## src/rtl/lsu_pkg.sv

```systemverilog
// Shared types, funct3 encodings and lane helpers for the load/store unit.
package lsu_pkg;

    typedef enum logic [1:0] {
        IDLE = 2'd0,
        REQ  = 2'd1,
        DONE = 2'd2
    } lsu_state_t;

    localparam logic [2:0] F3_B  = 3'b000;
    localparam logic [2:0] F3_H  = 3'b001;
    localparam logic [2:0] F3_W  = 3'b010;
    localparam logic [2:0] F3_BU = 3'b100;
    localparam logic [2:0] F3_HU = 3'b101;

    typedef enum logic [1:0] {
        SZ_B = 2'd0,
        SZ_H = 2'd1,
        SZ_W = 2'd2
    } lsu_size_t;

    // Access width; unsigned variants share the width of their signed form,
    // and every unlisted encoding is treated as a full word.
    function automatic lsu_size_t f3_size(input logic [2:0] f3);
        case (f3)
            F3_B, F3_BU: f3_size = SZ_B;
            F3_H, F3_HU: f3_size = SZ_H;
            default:     f3_size = SZ_W;
        endcase
    endfunction

    function automatic logic [3:0] calc_be(input logic [2:0] f3, input logic [1:0] off);
        case (f3_size(f3))
            SZ_B:    calc_be = 4'b0001 << off;
            SZ_H:    calc_be = off[1] ? 4'b1100 : 4'b0011;
            default: calc_be = 4'b1111;
        endcase
    endfunction

    // Store data is replicated across lanes so the byte enables alone pick the target.
    function automatic logic [31:0] calc_wdata(input logic [2:0] f3, input logic [31:0] d);
        case (f3_size(f3))
            SZ_B:    calc_wdata = {4{d[7:0]}};
            SZ_H:    calc_wdata = {2{d[15:0]}};
            default: calc_wdata = d;
        endcase
    endfunction

endpackage

```

## src/rtl/lsu_load_align.sv

```systemverilog
// Combinational load lane select and sign/zero extension of a bus read word.
module lsu_load_align
    import lsu_pkg::*;
(
    input  logic [31:0] i_rdata,
    input  logic [1:0]  i_off,
    input  logic [2:0]  i_funct3,
    output logic [31:0] o_data
);

    logic [7:0]  w_byte;
    logic [15:0] w_half;

    // Pick the addressed byte/halfword and extend it according to funct3.
    always_comb begin
        case (i_off)
            2'd0:    w_byte = i_rdata[7:0];
            2'd1:    w_byte = i_rdata[15:8];
            2'd2:    w_byte = i_rdata[23:16];
            default: w_byte = i_rdata[31:24];
        endcase
        w_half = i_off[1] ? i_rdata[31:16] : i_rdata[15:0];
        case (i_funct3)
            F3_B:    o_data = {{24{w_byte[7]}}, w_byte};
            F3_BU:   o_data = {24'd0, w_byte};
            F3_H:    o_data = {{16{w_half[15]}}, w_half};
            F3_HU:   o_data = {16'd0, w_half};
            default: o_data = i_rdata;
        endcase
    end

endmodule

```

## src/rtl/load_store_unit.sv

```systemverilog
// Memory stage: drives a req/ack data bus for one access at a time and stalls
// the core until it completes. Optional macro LSU_MISALIGN_TRAP_EN turns
// misaligned H/W accesses into an immediate misalign completion.
module load_store_unit
    import lsu_pkg::*;
#(
    parameter int WIDTH = 32,
    parameter int BE_W  = WIDTH / 8
) (
    input  logic             clk,
    input  logic             rst,
    input  logic             lsu_valid,
    input  logic             MemRead,
    input  logic             MemWrite,
    input  logic [2:0]       funct3,
    input  logic [WIDTH-1:0] ALUout,
    input  logic [WIDTH-1:0] RegOp2,
    output logic [WIDTH-1:0] ReadData,
    output logic             lsu_done,
    output logic             stall,
`ifdef LSU_MISALIGN_TRAP_EN
    output logic             misalign,
`endif
    output logic             mem_req,
    output logic             mem_we,
    output logic [WIDTH-1:0] mem_addr,
    output logic [BE_W-1:0]  mem_be,
    output logic [WIDTH-1:0] mem_wdata,
    input  logic             mem_ack,
    input  logic [WIDTH-1:0] mem_rdata
);

    lsu_state_t       r_state;
    lsu_state_t       w_next;
    logic             w_start;
    logic             w_trap;
    logic             r_we;
    logic [WIDTH-1:0] r_addr;
    logic [BE_W-1:0]  r_be;
    logic [WIDTH-1:0] r_wdata;
    logic [2:0]       r_f3;
    logic [1:0]       r_off;
    logic [WIDTH-1:0] r_rdata;
    logic [WIDTH-1:0] w_load;

    assign w_start = lsu_valid & (MemRead | MemWrite);

`ifdef LSU_MISALIGN_TRAP_EN
    logic r_misalign;
    assign w_trap = ((f3_size(funct3) == SZ_H) & ALUout[0]) |
                    ((f3_size(funct3) == SZ_W) & (ALUout[1:0] != 2'b00));
    assign misalign = r_misalign;

    // Flag a trapped access during its DONE cycle only.
    always_ff @(posedge clk) begin
        if (rst) r_misalign <= 1'b0;
        else     r_misalign <= (r_state == IDLE) & w_start & w_trap;
    end
`else
    assign w_trap = 1'b0;
`endif

    lsu_load_align u_align (
        .i_rdata  (mem_rdata),
        .i_off    (r_off),
        .i_funct3 (r_f3),
        .o_data   (w_load)
    );

    assign mem_we    = r_we;
    assign mem_addr  = r_addr;
    assign mem_be    = r_be;
    assign mem_wdata = r_wdata;
    assign ReadData  = r_rdata;

    // State register.
    always_ff @(posedge clk) begin
        if (rst) r_state <= IDLE;
        else     r_state <= w_next;
    end

    // Next state and handshake outputs; start is ignored in DONE because the
    // upstream inputs still belong to the instruction just completed.
    always_comb begin
        w_next   = r_state;
        stall    = 1'b0;
        mem_req  = 1'b0;
        lsu_done = 1'b0;
        case (r_state)
            IDLE: begin
                if (w_start) begin
                    stall  = 1'b1;
                    w_next = w_trap ? DONE : REQ;
                end
            end
            REQ: begin
                stall   = 1'b1;
                mem_req = 1'b1;
                if (mem_ack) w_next = DONE;
            end
            DONE: begin
                lsu_done = 1'b1;
                w_next   = IDLE;
            end
            default: w_next = IDLE;
        endcase
    end

    // Capture the bus request at launch and the extended load word on ack.
    always_ff @(posedge clk) begin
        if (rst) begin
            r_we    <= 1'b0;
            r_addr  <= '0;
            r_be    <= '0;
            r_wdata <= '0;
            r_f3    <= '0;
            r_off   <= '0;
            r_rdata <= '0;
        end else begin
            if ((r_state == IDLE) && w_start && !w_trap) begin
                r_we    <= MemWrite & ~MemRead;
                r_addr  <= {ALUout[WIDTH-1:2], 2'b00};
                r_be    <= calc_be(funct3, ALUout[1:0]);
                r_wdata <= calc_wdata(funct3, RegOp2);
                r_f3    <= funct3;
                r_off   <= ALUout[1:0];
            end
            if ((r_state == REQ) && mem_ack && !r_we) begin
                r_rdata <= w_load;
            end
        end
    end

endmodule

```

## config.mk

```make
export PLATFORM = asap7
export DESIGN_NAME = load_store_unit
export DESIGN_NICKNAME = d
export VERILOG_FILES = /design/src/rtl/lsu_pkg.sv /design/src/rtl/lsu_load_align.sv /design/src/rtl/load_store_unit.sv
export SDC_FILE = /design/constraint.sdc
export NUM_CORES = 1
export LEC_CHECK = 0
export BUFFER_PORTS_ARGS = -buffer_cell BUFx4_ASAP7_75t_R
export CORE_MARGIN = 3
export CORE_UTILIZATION = 48
export CORNER = WC
export DETAILED_ROUTE_END_ITERATION = 8
export GPL_TIMING_DRIVEN = 0
export PLACE_DENSITY_LB_ADDON = 0.12
export SYNTH_ARGS = -nofsm -noshare
export SYNTH_HDL_FRONTEND = slang
export SYNTH_SLANG_ARGS = --single-unit
```

## constraint.sdc

```tcl
# times in ps, capacitances in fF
create_clock -name clk -period 365 [get_ports clk]
set_clock_uncertainty 20 [all_clocks]
set_input_delay 36.5 -clock clk [delete_from_list [all_inputs] [get_ports clk]]
set_output_delay 36.5 -clock clk [all_outputs]
set_load 10 [all_outputs]
```

# == Word level (Yosys, flattened, before mapping) ==
# Cells that the tools add are included.
# W data, S select, Z words.
# classes
eq_ne,13
shift,1
mux,16
bitwise,4
reduce_logical,12
# op_table
cell,n
$pmux W32 S4,1
$pmux W32 S2,1
$pmux W8 S3,1
$mux W16,1
$eq A3 B3 Y1 const B,4
$mux W2,4
$pmux W2 S2,2
$pmux W4 S2,1
$eq A2 B1 Y1 const B,3
$eq A3 B1 Y1 const B,2
$logic_not A2 Y1,3
$logic_not A3 Y1,2
$eq A2 B2 Y1 const B,2
$mux W4,1
$ne A2 B2 Y1 const B,2
$reduce_or A2 Y1,2
$shl A1 B2 Y4 const A,1
$logic_and A1 B1 Y1,3
$mux W1,3
$and A1 B1 Y1,2
$pmux W1 S2,1
$reduce_and A2 Y1,1
$logic_not A1 Y1,1
$not A1 Y1,1
$or A1 B1 Y1,1
# word_totals
register_bits,106

# == Depth between registers and ports, before layout ==
# Gate-level depths: netlist of run 1.
# depth
depth_word,7
depth_mapped,7
ltp_nobuf,4

# == Hierarchy ==
# From an unflattened synthesis of run 1, not the netlist that was laid out.
# hier_totals
cells_unflattened,757
area_unflattened_um2,86.766
# modules_own_cells
mod,n_inst,cells_each,area_per_inst_um2
load_store_unit,1,618,72.987
lsu_load_align,1,139,13.778

# == Worst setup path before layout of run 1 ==
# OpenSTA, ideal clock, no wires.
# synth_path
kind,register to register
start,"register r_we, in the netlist mem_we"
end,"register r_rdata[6], in the netlist ReadData[6]"
t_arrival_ps,387.7
required_ps,336.5
path_slack_ps,-51.2
path_stages_with_launch,8
n_path_buf,3
path_cell_list,DFFHQNx1 -> INVx3 -> OR4x1 -> BUFx6f -> BUFx2 -> OR4x1 -> OA211x2 -> BUFx2
# synth_between
elab_chain_cells,2
# synth_lines
element,line_no,rtl
from (decl),load_store_unit.sv:37,logic r_we;
from (signal assigned),load_store_unit.sv:121,r_we <= MemWrite & ~MemRead;
$logic_not A1 Y1,load_store_unit.sv:128,if ((r_state == REQ) && mem_ack && !r_we) begin
$logic_and A1 B1 Y1,load_store_unit.sv:128,
to (signal assigned),load_store_unit.sv:129,r_rdata <= w_load;
to (decl),load_store_unit.sv:43,logic [WIDTH-1:0] r_rdata;
# Every way passes these cells.
# A chain may end at the register's enable or synchronous reset.

# == Worst setup path after layout of run 1 ==
# layout_path
start,register r_state[0]
end,"register r_rdata[6], in the netlist ReadData[6]"
# layout_between
elab_chain_cells,3
# layout_lines
element,line_no,rtl
from (decl),load_store_unit.sv:33,lsu_state_t r_state;
from (signal assigned),load_store_unit.sv:79,else r_state <= w_next;
$eq A2 B1 Y1,load_store_unit.sv:128,
$logic_and A1 B1 Y1 (2 in a row),load_store_unit.sv:128,
# Every way passes these cells.

==> results of run 1 <==
## per-layer routing
layer / vias up / wire length, um / part of all wire / global-route usage
M7: - / 0 / 0 / 0
M6: 0 / 0 / 0 / 0
M5: 0 / 229 / 0.086 / 0.0433
M4: 133 / 412 / 0.15 / 0.0592
M3: 481 / 1170 / 0.44 / 0.152
M2: 3887 / 868 / 0.32 / 0.155
M1: 3008 / - / - / -
## path summary, 6_finish.rpt
check                               start                       end  slack, ps  cells after the start
hold / removal                  ALUout[1]    mem_be[1]$_SDFFE_PP0P_          5                      4
setup reg to reg  r_state[0]$_SDFFE_PP0P_  ReadData[6]$_SDFFE_PP0P_        -72                      7
setup / recovery  r_state[0]$_SDFFE_PP0P_  ReadData[6]$_SDFFE_PP0P_        -72                      7
hold reg to reg    mem_be[1]$_SDFFE_PP0P_    mem_be[1]$_SDFFE_PP0P_         68                      1
## logic make-up after synthesis
kind of cell,synth area share
compound gates,0.305
buf+inv,0.175
flops,0.349
other cells,0.000494
simple gates,0.170
## timing repair
| item | in CTS | in global routing |
|---|---|---|
| setup endpoints to repair | 106 | 106 |
| gates cloned | 6 | 0 |
| resized for setup | 46 | 6 |
| endpoints found under the hold margin | 29 | 1 |
| setup buffers | 15 | 1 |
| pin swaps | 4 | 1 |
| hold buffers | 56 | 1 |
## Yosys cell counts, types with 2 or more instances
cell,number
BUFx3,2
AOI21x1,18
OR3x1,2
AND3x1,10
OR4x1,2
OA21x2,6
BUFx2,130
INVx1,122
AO21x1,29
DFFHQNx1,106
AND2x2,22
OAI21x1,6
OA222x2,7
AO221x1,24
OR2x2,65
OA211x2,86
AOI221x1,27
AND4x1,4
NOR2x1,9
NAND2x1,57
## final cells by class
cell class | count | area, sq um | share of cell area
Multi-Input combinational cell | 379 | 42.7 | 0.343
Sequential cell | 106 | 30.9 | 0.248
Timing Repair Buffer | 283 | 27.3 | 0.219
Buffer | 134 | 12.7 | 0.102
Inverter | 123 | 5.45 | 0.0438
Tap cell | 98 | 2.86 | 0.0230
Clock buffer | 12 | 1.63 | 0.0131
Clock inverter | 4 | 0.831 | 0.00668
Tie cell | 2 | 0.0875 | 0.000703
## worst reg2reg max path, stage delays in order (launching register included)
cell and delay (ps):
DFFHQNx1 97, BUFx2 47, OR4x1 65, BUFx6f 39
BUFx6f 37, OR4x1 54, OA211x2 50, BUFx3 29
## per-stage QoR
| stage | power [mW] | TNS (ps) | util | hold slack (ps) |
|---|---|---|---|---|
| 3_3_place_gp | 0.617 | -3712 | 0.635 | 60.0 |
| 2_1_floorplan | 0.534 | -1291 | - | 19.4 |
| 6_report | 0.803 | -4953 | 0.694 | 4.66 |
| 5_1_grt | 0.826 | -6287 | 0.694 | 1.38 |
| 4_1_cts | 0.804 | -4644 | 0.692 | 1.01 |
| 3_5_place_dp | 0.618 | -3585 | 0.635 | 60.6 |
## registers in the layout (all words and copies together) (netlist names)
| name | flops |
|---|---|
| ReadData | 32 |
| mem_addr | 30 |
| mem_be | 4 |
| mem_wdata | 32 |
| mem_we | 1 |
| r_f3 | 3 |
| r_off | 2 |
| r_state | 2 |
## cell usage in the layout (no fill, tap or decap), drive strengths merged
cell / count
AND2: 22
AND3: 10
AND4: 4
AO21: 29
AO22: 2
AO221: 24
AOI21: 18
AOI211: 1
AOI22: 1
AOI221: 27
BUF: 429
CKINVDC: 2
DFFHQN: 106
INV: 125
NAND2: 57
NOR2: 9
OA21: 6
OA211: 86
OA222: 7
OA31: 1
OAI21: 6
OR2: 65
OR3: 2
OR4: 2
TIELO: 2
## where the power goes
group	switching (mW)	leakage, nW	internal [mW]
registers	0.0112	289	0.298
clock network	0.0991	37.8	0.0744
logic	0.172	1490	0.146
total	0.283	1820	0.519
==> metrics.md, run 1 <==
| Metric | Value |
|---|---|
| Average wire per standard cell | `2.35 um` |
| Synthesized instance count | `743` |
| Startpoint Class | `register` |
| Final hold viol count | `0` |
| Final HPWL DP | `2070 um` |
| Power Dens Cells | `6450 mW/mm^2` |
| Post-route DRC | `0` |
| Yosys reg bits | `about 110` |
| Slowest cell on crit path | `DFFHQNx1` |
| Gr ovfl total | `0` |
| Worst Hold Class | `in2reg` |
| Design Area, Final | `124 sq um` |
| Number of diodes | `0` |
| CTS tree | `built` |
| Req. time, crit path | `between 400 and 500 ps` |
| Routed Wire Length | `2680 um` |
| Final Critical Period | `approximately 440 ps` |
| TritonRoute pass-1 iters | `4` |
| First-pass GRT wire length | `between 3000 and 4000 um` |
| Leakage | `1820 nW` |
| Worst slew pin tran | `about 110 ps` |
| Pins over their slew limit | `0` |
| Largest area contributor in the netlist | `DFFHQNx1` |
| Fin nets | `1143` |
| Full die area | `383 sq um` |
| Clock sinks | `106` |
| Root Buffer | `BUFx4` |
| CP delay by family, top | `buffers and inverters` |
| Max transition margin | `0.645` |
| Max_cap viols | `0` |
| 1st-iter DRT viols | `about 170` |
| Buf/Inv on CP | `4` |
| Clock latency on the worst-skew pair | `100 ps` |
| Core Area | `179 sq um` |
| Ys flop type | `DFFHQNx1` |
| DP Area | `roughly 110 sq um` |
| Worst Setup End Kind | `register` |
| Initial Util | `0.494` |
| # setup viols final | `106` |
| # H-tree levels | `3` |
| Row count | `49` |
| Longest Clk Path Bufs | `2` |
| Gr usage total | `0.0828` |
| F_max | `~2300 MHz` |
| Non-Filler Instances | `approximately 1100` |
| Share of layout cells above drive strength 1 | `0.609` |
| TritonCTS Buffers | `9` |
| Fillers | `967` |
| Vias | `roughly 7500` |
| Register area share after synthesis | `0.349` |
| Vias/cell | `around 6.6` |
| Final WS setup | `-71.5 ps` |
| Synthesis-to-layout area growth | `40.7%` |
| Die height | `19.6 um` |
| CP Class | `reg2reg` |
| CP peak stage delay | `97 ps` |
| # IOs | `between 200 and 250` |
| Status | `finished with violations` |
| Share of the synthesized area in the top cell type | `0.349` |
| Synth cell types | `29` |
| Post-synth ARST share | `0` |
| Die Wd | `between 15 and 20 um` |
| Worst Path Max Fanout | `10` |
| Dpl cells | `1046` |
| Worst-path clk slew | `just over 50 ps` |
| Failing checks | `setup timing` |
| Final worst path period share | `1.20` |
| Routed Antenna Nets | `0` |
| Worst slack, placed | `-63.8 ps` |
| Vias in the first global route | `approximately 7000` |
| Crit path arrival time | `roughly 520 ps` |
| RSZ-0062 raised after global routing | `yes` |
| Cells along the critical path | `BUFx2 -> OR4x1 -> BUFx6f -> BUFx6f -> OR4x1 -> OA211x2 -> BUFx3` |
| Mapped Avg Cell Area | `0.119 sq um` |
| Area contributors post-synth | `DFFHQNx1 (35%), OA211x2 (11%), BUFx2 (11%)` |
| Yosys warning total | `1` |
| Pin count of the biggest net entering global routing | `19` |
| Synthesized area | `88.5 sq um` |
| Worst IR drop on VDD | `between 0.002 and 0.003 V` |
| Gpl congestion | `around 0.56` |
| PortBufs | `about 200` |
Note: power is estimated with default switching activity, not from simulation.
==> run 2, diff against run 1 <==
--- a/config.mk
+++ b/config.mk
@@ -6,6 +6,7 @@
 export NUM_CORES = 1
 export LEC_CHECK = 0
 export BUFFER_PORTS_ARGS = -buffer_cell BUFx4_ASAP7_75t_R
+export CAP_MARGIN = 0
 export CORE_MARGIN = 3
 export CORE_UTILIZATION = 48
 export CORNER = WC
@@ -14,4 +15,6 @@
 export PLACE_DENSITY_LB_ADDON = 0.12
 export SYNTH_ARGS = -nofsm -noshare
 export SYNTH_HDL_FRONTEND = slang
+export SYNTH_HIERARCHICAL = 1
+export SYNTH_MINIMUM_KEEP_SIZE = 0
 export SYNTH_SLANG_ARGS = --single-unit
==> metrics.md, run 2 <==
| Metric | Value |
|---|---|
| Share of the synthesized area in the top cell type | `0.356 (+0.00698)` |
| Design Area, Final | `121 sq um (-3.0%)` |
| Synthesis-to-layout area growth | `39.2%` |
| Yosys warning total | `33 (+32)` |
| Pins over their slew limit | `0 (unchanged)` |
| F_max | `2260 MHz (-1.2%)` |
| Max transition margin | `0.611 (-0.0339)` |
| CP Class | `reg2reg` |
| Final WS setup | `-76.9 ps (-5.39 ps)` |
| Leakage | `1860 nW (+2.0%)` |
| Clock latency on the worst-skew pair | `96 ps (-3 ps)` |
| Reg-to-reg critical path startpoint | `r_off[1]$_SDFFE_PP0P_` |
| Largest area contributor in the netlist | `DFFHQNx1` |
| Top cells by count, synth | `BUFx2 (134), INVx1 (119), DFFHQNx1 (106)` |
| Synthesized area | `86.8 sq um (-2.0%)` |
| Most frequent cells in the layout | `BUFx4 (214), BUFx2 (136), INVx1 (113)` |
| Vias in the first global route | `6893 (-1.9%)` |
| Synth cell types | `26 (-10%)` |
| 1st-iter DRT viols | `192 (+10%)` |
| Worst Path Max Fanout | `6 (-4)` |
| TritonCTS Buffers | `9 (unchanged)` |
| TritonRoute pass-1 iters | `4 (unchanged)` |
| Gr usage total | `0.0805 (-0.00230)` |
| Die height | `19.4 um (-0.68%)` |
| Worst slew pin tran | `124 ps (+10.8 ps)` |
| Power Dens Cells | `6750 mW/mm^2 (+4.6%)` |
| Mapped Avg Cell Area | `0.115 sq um (-3.8%)` |
| Worst reg2reg path depth | `8 (+1)` |
| Routed Antenna Nets | `0 (unchanged)` |
| Worst-path clk slew | `47 ps (-4 ps)` |
| Wl on M2 | `870 um (+0.23%)` |
| Final worst path period share | `1.21 (+0.0148)` |
| Worst IR drop on VDD | `0.00307 V (+22%)` |
| Register area share after synthesis | `0.356 (+0.00698)` |
| Hold wc startpoint | `mem_rdata[12]` |
| Post-synth ARST share | `0 (unchanged)` |
| Setup crit end | `ReadData[19]$_SDFFE_PP0P_` |
| Synthesized instance count | `757 (+1.9%)` |
| Top-count cell post-synth | `BUFx2` |
| Status | `finished with violations` |
| Reg2Reg Setup Slack | `-77 ps (-5 ps)` |
| # setup viols final | `106 (unchanged)` |
| Global Route M4 Usage | `0.0556 (-0.00368)` |
| Die Wd | `19.4 um (-0.68%)` |
| Critical R2R Capture | `ReadData[19]$_SDFFE_PP0P_` |
| Number of diodes | `0 (unchanged)` |
| Row count | `48 (-2.0%)` |
| Core Area | `174 sq um (-3.2%)` |
| Fin nets | `1126 (-1.5%)` |
| M4 WL post-DR | `404 um (-1.9%)` |
| # H-tree levels | `3 (unchanged)` |
| Non-Filler Instances | `1122 (-1.7%)` |
| M3 routed WL | `1130 um (-3.5%)` |
| Gpl congestion | `0.596 (+6.5%)` |
| Req. time, crit path | `440 ps (-6 ps)` |
| Share of layout cells above drive strength 1 | `0.636 (+0.0276)` |
| Global route hottest layer | `M2` |
| First-pass GRT wire length | `3820 um (-3.9%)` |
| Post-synthesis compound-gate area fraction | `0.267 (-0.0383)` |
| Worst Hold Class | `in2reg` |
| Clock sinks | `106 (unchanged)` |
| Max_cap viols | `0 (unchanged)` |
| Commonest non-fill, non-tap cell in the layout | `BUFx4` |
| Final Critical Period | `442 ps (+5.39 ps)` |
| Worst Setup End Kind | `register` |
| Area contributors post-synth | `DFFHQNx1 (36%), OA211x2 (14%), BUFx2 (11%)` |
| Grt M3 use | `0.145 (-0.00720)` |
| Crit path launch | `r_off[1]$_SDFFE_PP0P_` |
| RSZ-0062 raised after global routing | `yes` |
| Average wire per standard cell | `2.35 um (about the same)` |
| Final HPWL DP | `2060 um (-0.69%)` |
| Dpl cells | `1060 (+1.3%)` |
| Global Route M2 Usage | `0.152 (-0.00373)` |
| Final hold viol count | `0 (unchanged)` |
| Gr ovfl total | `0 (unchanged)` |
| Simple-gate share of the synthesized area | `0.183 (+0.0126)` |
| Ys flop type | `DFFHQNx1` |
| XOR/XNOR share of the synthesized area | `0 (unchanged)` |
| # IOs | `209 (unchanged)` |
| DP Area | `112 sq um (-1.3%)` |
| Full die area | `378 sq um (-1.4%)` |
| Worst slack, placed | `-110 ps (-46.6 ps)` |
| Routed Wire Length | `2630 um (-1.6%)` |
| PortBufs | `206 (+0.98%)` |
| Largest family of logic cells by synthesized area | `compound AO/OA/AOI/OAI gates` |
| Initial Util | `0.500 (+0.00638)` |
| Longest Clk Path Bufs | `2 (unchanged)` |
| Vias | `7317 (-2.6%)` |
| Crit path arrival time | `517 ps (about the same)` |
| Startpoint Class | `register` |
| Yosys reg bits | `106 (unchanged)` |
| Adder-Cell Fraction of Synth Area | `0 (unchanged)` |
| Post-route DRC | `0 (unchanged)` |
| Root Buffer | `BUFx4` |
| Vias/cell | `6.52 (-0.91%)` |
| Pin count of the biggest net entering global routing | `16 (-3)` |
| Failing checks | `setup timing` |
| CTS tree | `built` |
-- run 2: final cells by class --
cell class / count / area, sq um
flip-flops and latches: 106 / 30.9
multi-input cells: 380 / 39.5
inverters: 119 / 5.32
tie cells: 2 / 0.0875
well taps: 96 / 2.80
plain buffers: 118 / 11.5
repair buffers: 285 / 28.7
clock buffers: 16 / 1.97
fillers: 959 / 52.8
-- run 2: repair_timing --
action,4_1_cts,5_1_grt
pin swaps,29,24
hold buffers,31,0
setup buffers,29,10
endpoints found under the hold margin,11,0
gates cloned,7,5
setup endpoints to repair,106,106
resized for setup,49,38
-- run 2: cells by family after synthesis --
logic type / count (synthesis)
buffers and inverters: 270
AO/OA/AOI/OAI: 201
AND/OR/NAND/NOR: 179
flip-flops: 106
other: 1
-- run 2: metrics by stage --
step                      setup TNS [ps]  total power [mW]  hold WS [ps]   util
after global placement             -5053             0.636          59.6  0.647
after CTS                          -6568             0.810          9.53  0.683
final                              -6220             0.814          12.9  0.696
after global routing               -7092             0.839          3.87  0.696
after detailed placement           -5181             0.637          60.1  0.647
after floorplan                    -1900             0.553          19.4      -
-- run 2: where the power goes --
| part | switching (mW) | internal, mW |
|---|---|---|
| Sequential | 0.00906 | 0.298 |
| Combinational | 0.173 | 0.168 |
| Clock | 0.0861 | 0.0774 |
-- run 2: worst min-delay path by stage --
| stage | endpoint | slack (ps) | cells after the start |
|---|---|---|---|
| after floorplan | r_state[1]$_SDFFE_PP0P_ | 19 | 1 |
| after global placement | r_state[1]$_SDFFE_PP0P_ | 60 | 2 |
| after detailed placement | r_state[1]$_SDFFE_PP0P_ | 60 | 2 |
| after CTS | r_state[0]$_SDFFE_PP0P_ | 10 | 5 |
| after global routing | ReadData[12]$_SDFFE_PP0P_ | 4 | 3 |
| final | ReadData[12]$_SDFFE_PP0P_ | 13 | 3 |
-- run 2: critical path, stage by stage, from the launching register on --
cell	delay, ps
DFFHQNx1	86
INVx2	29
AND2x2	38
AO21x1	36
AO32x2	73
BUFx3	39
BUFx6f	28
OR3x1	41
OA211x2	48
-- run 2: routing by layer --
layer,part of all wire,vias to the layer above
M1,-,2924
M2,0.33,3729
M3,0.43,500
M4,0.15,162
M5,0.088,2
M6,0,0
M7,0,-
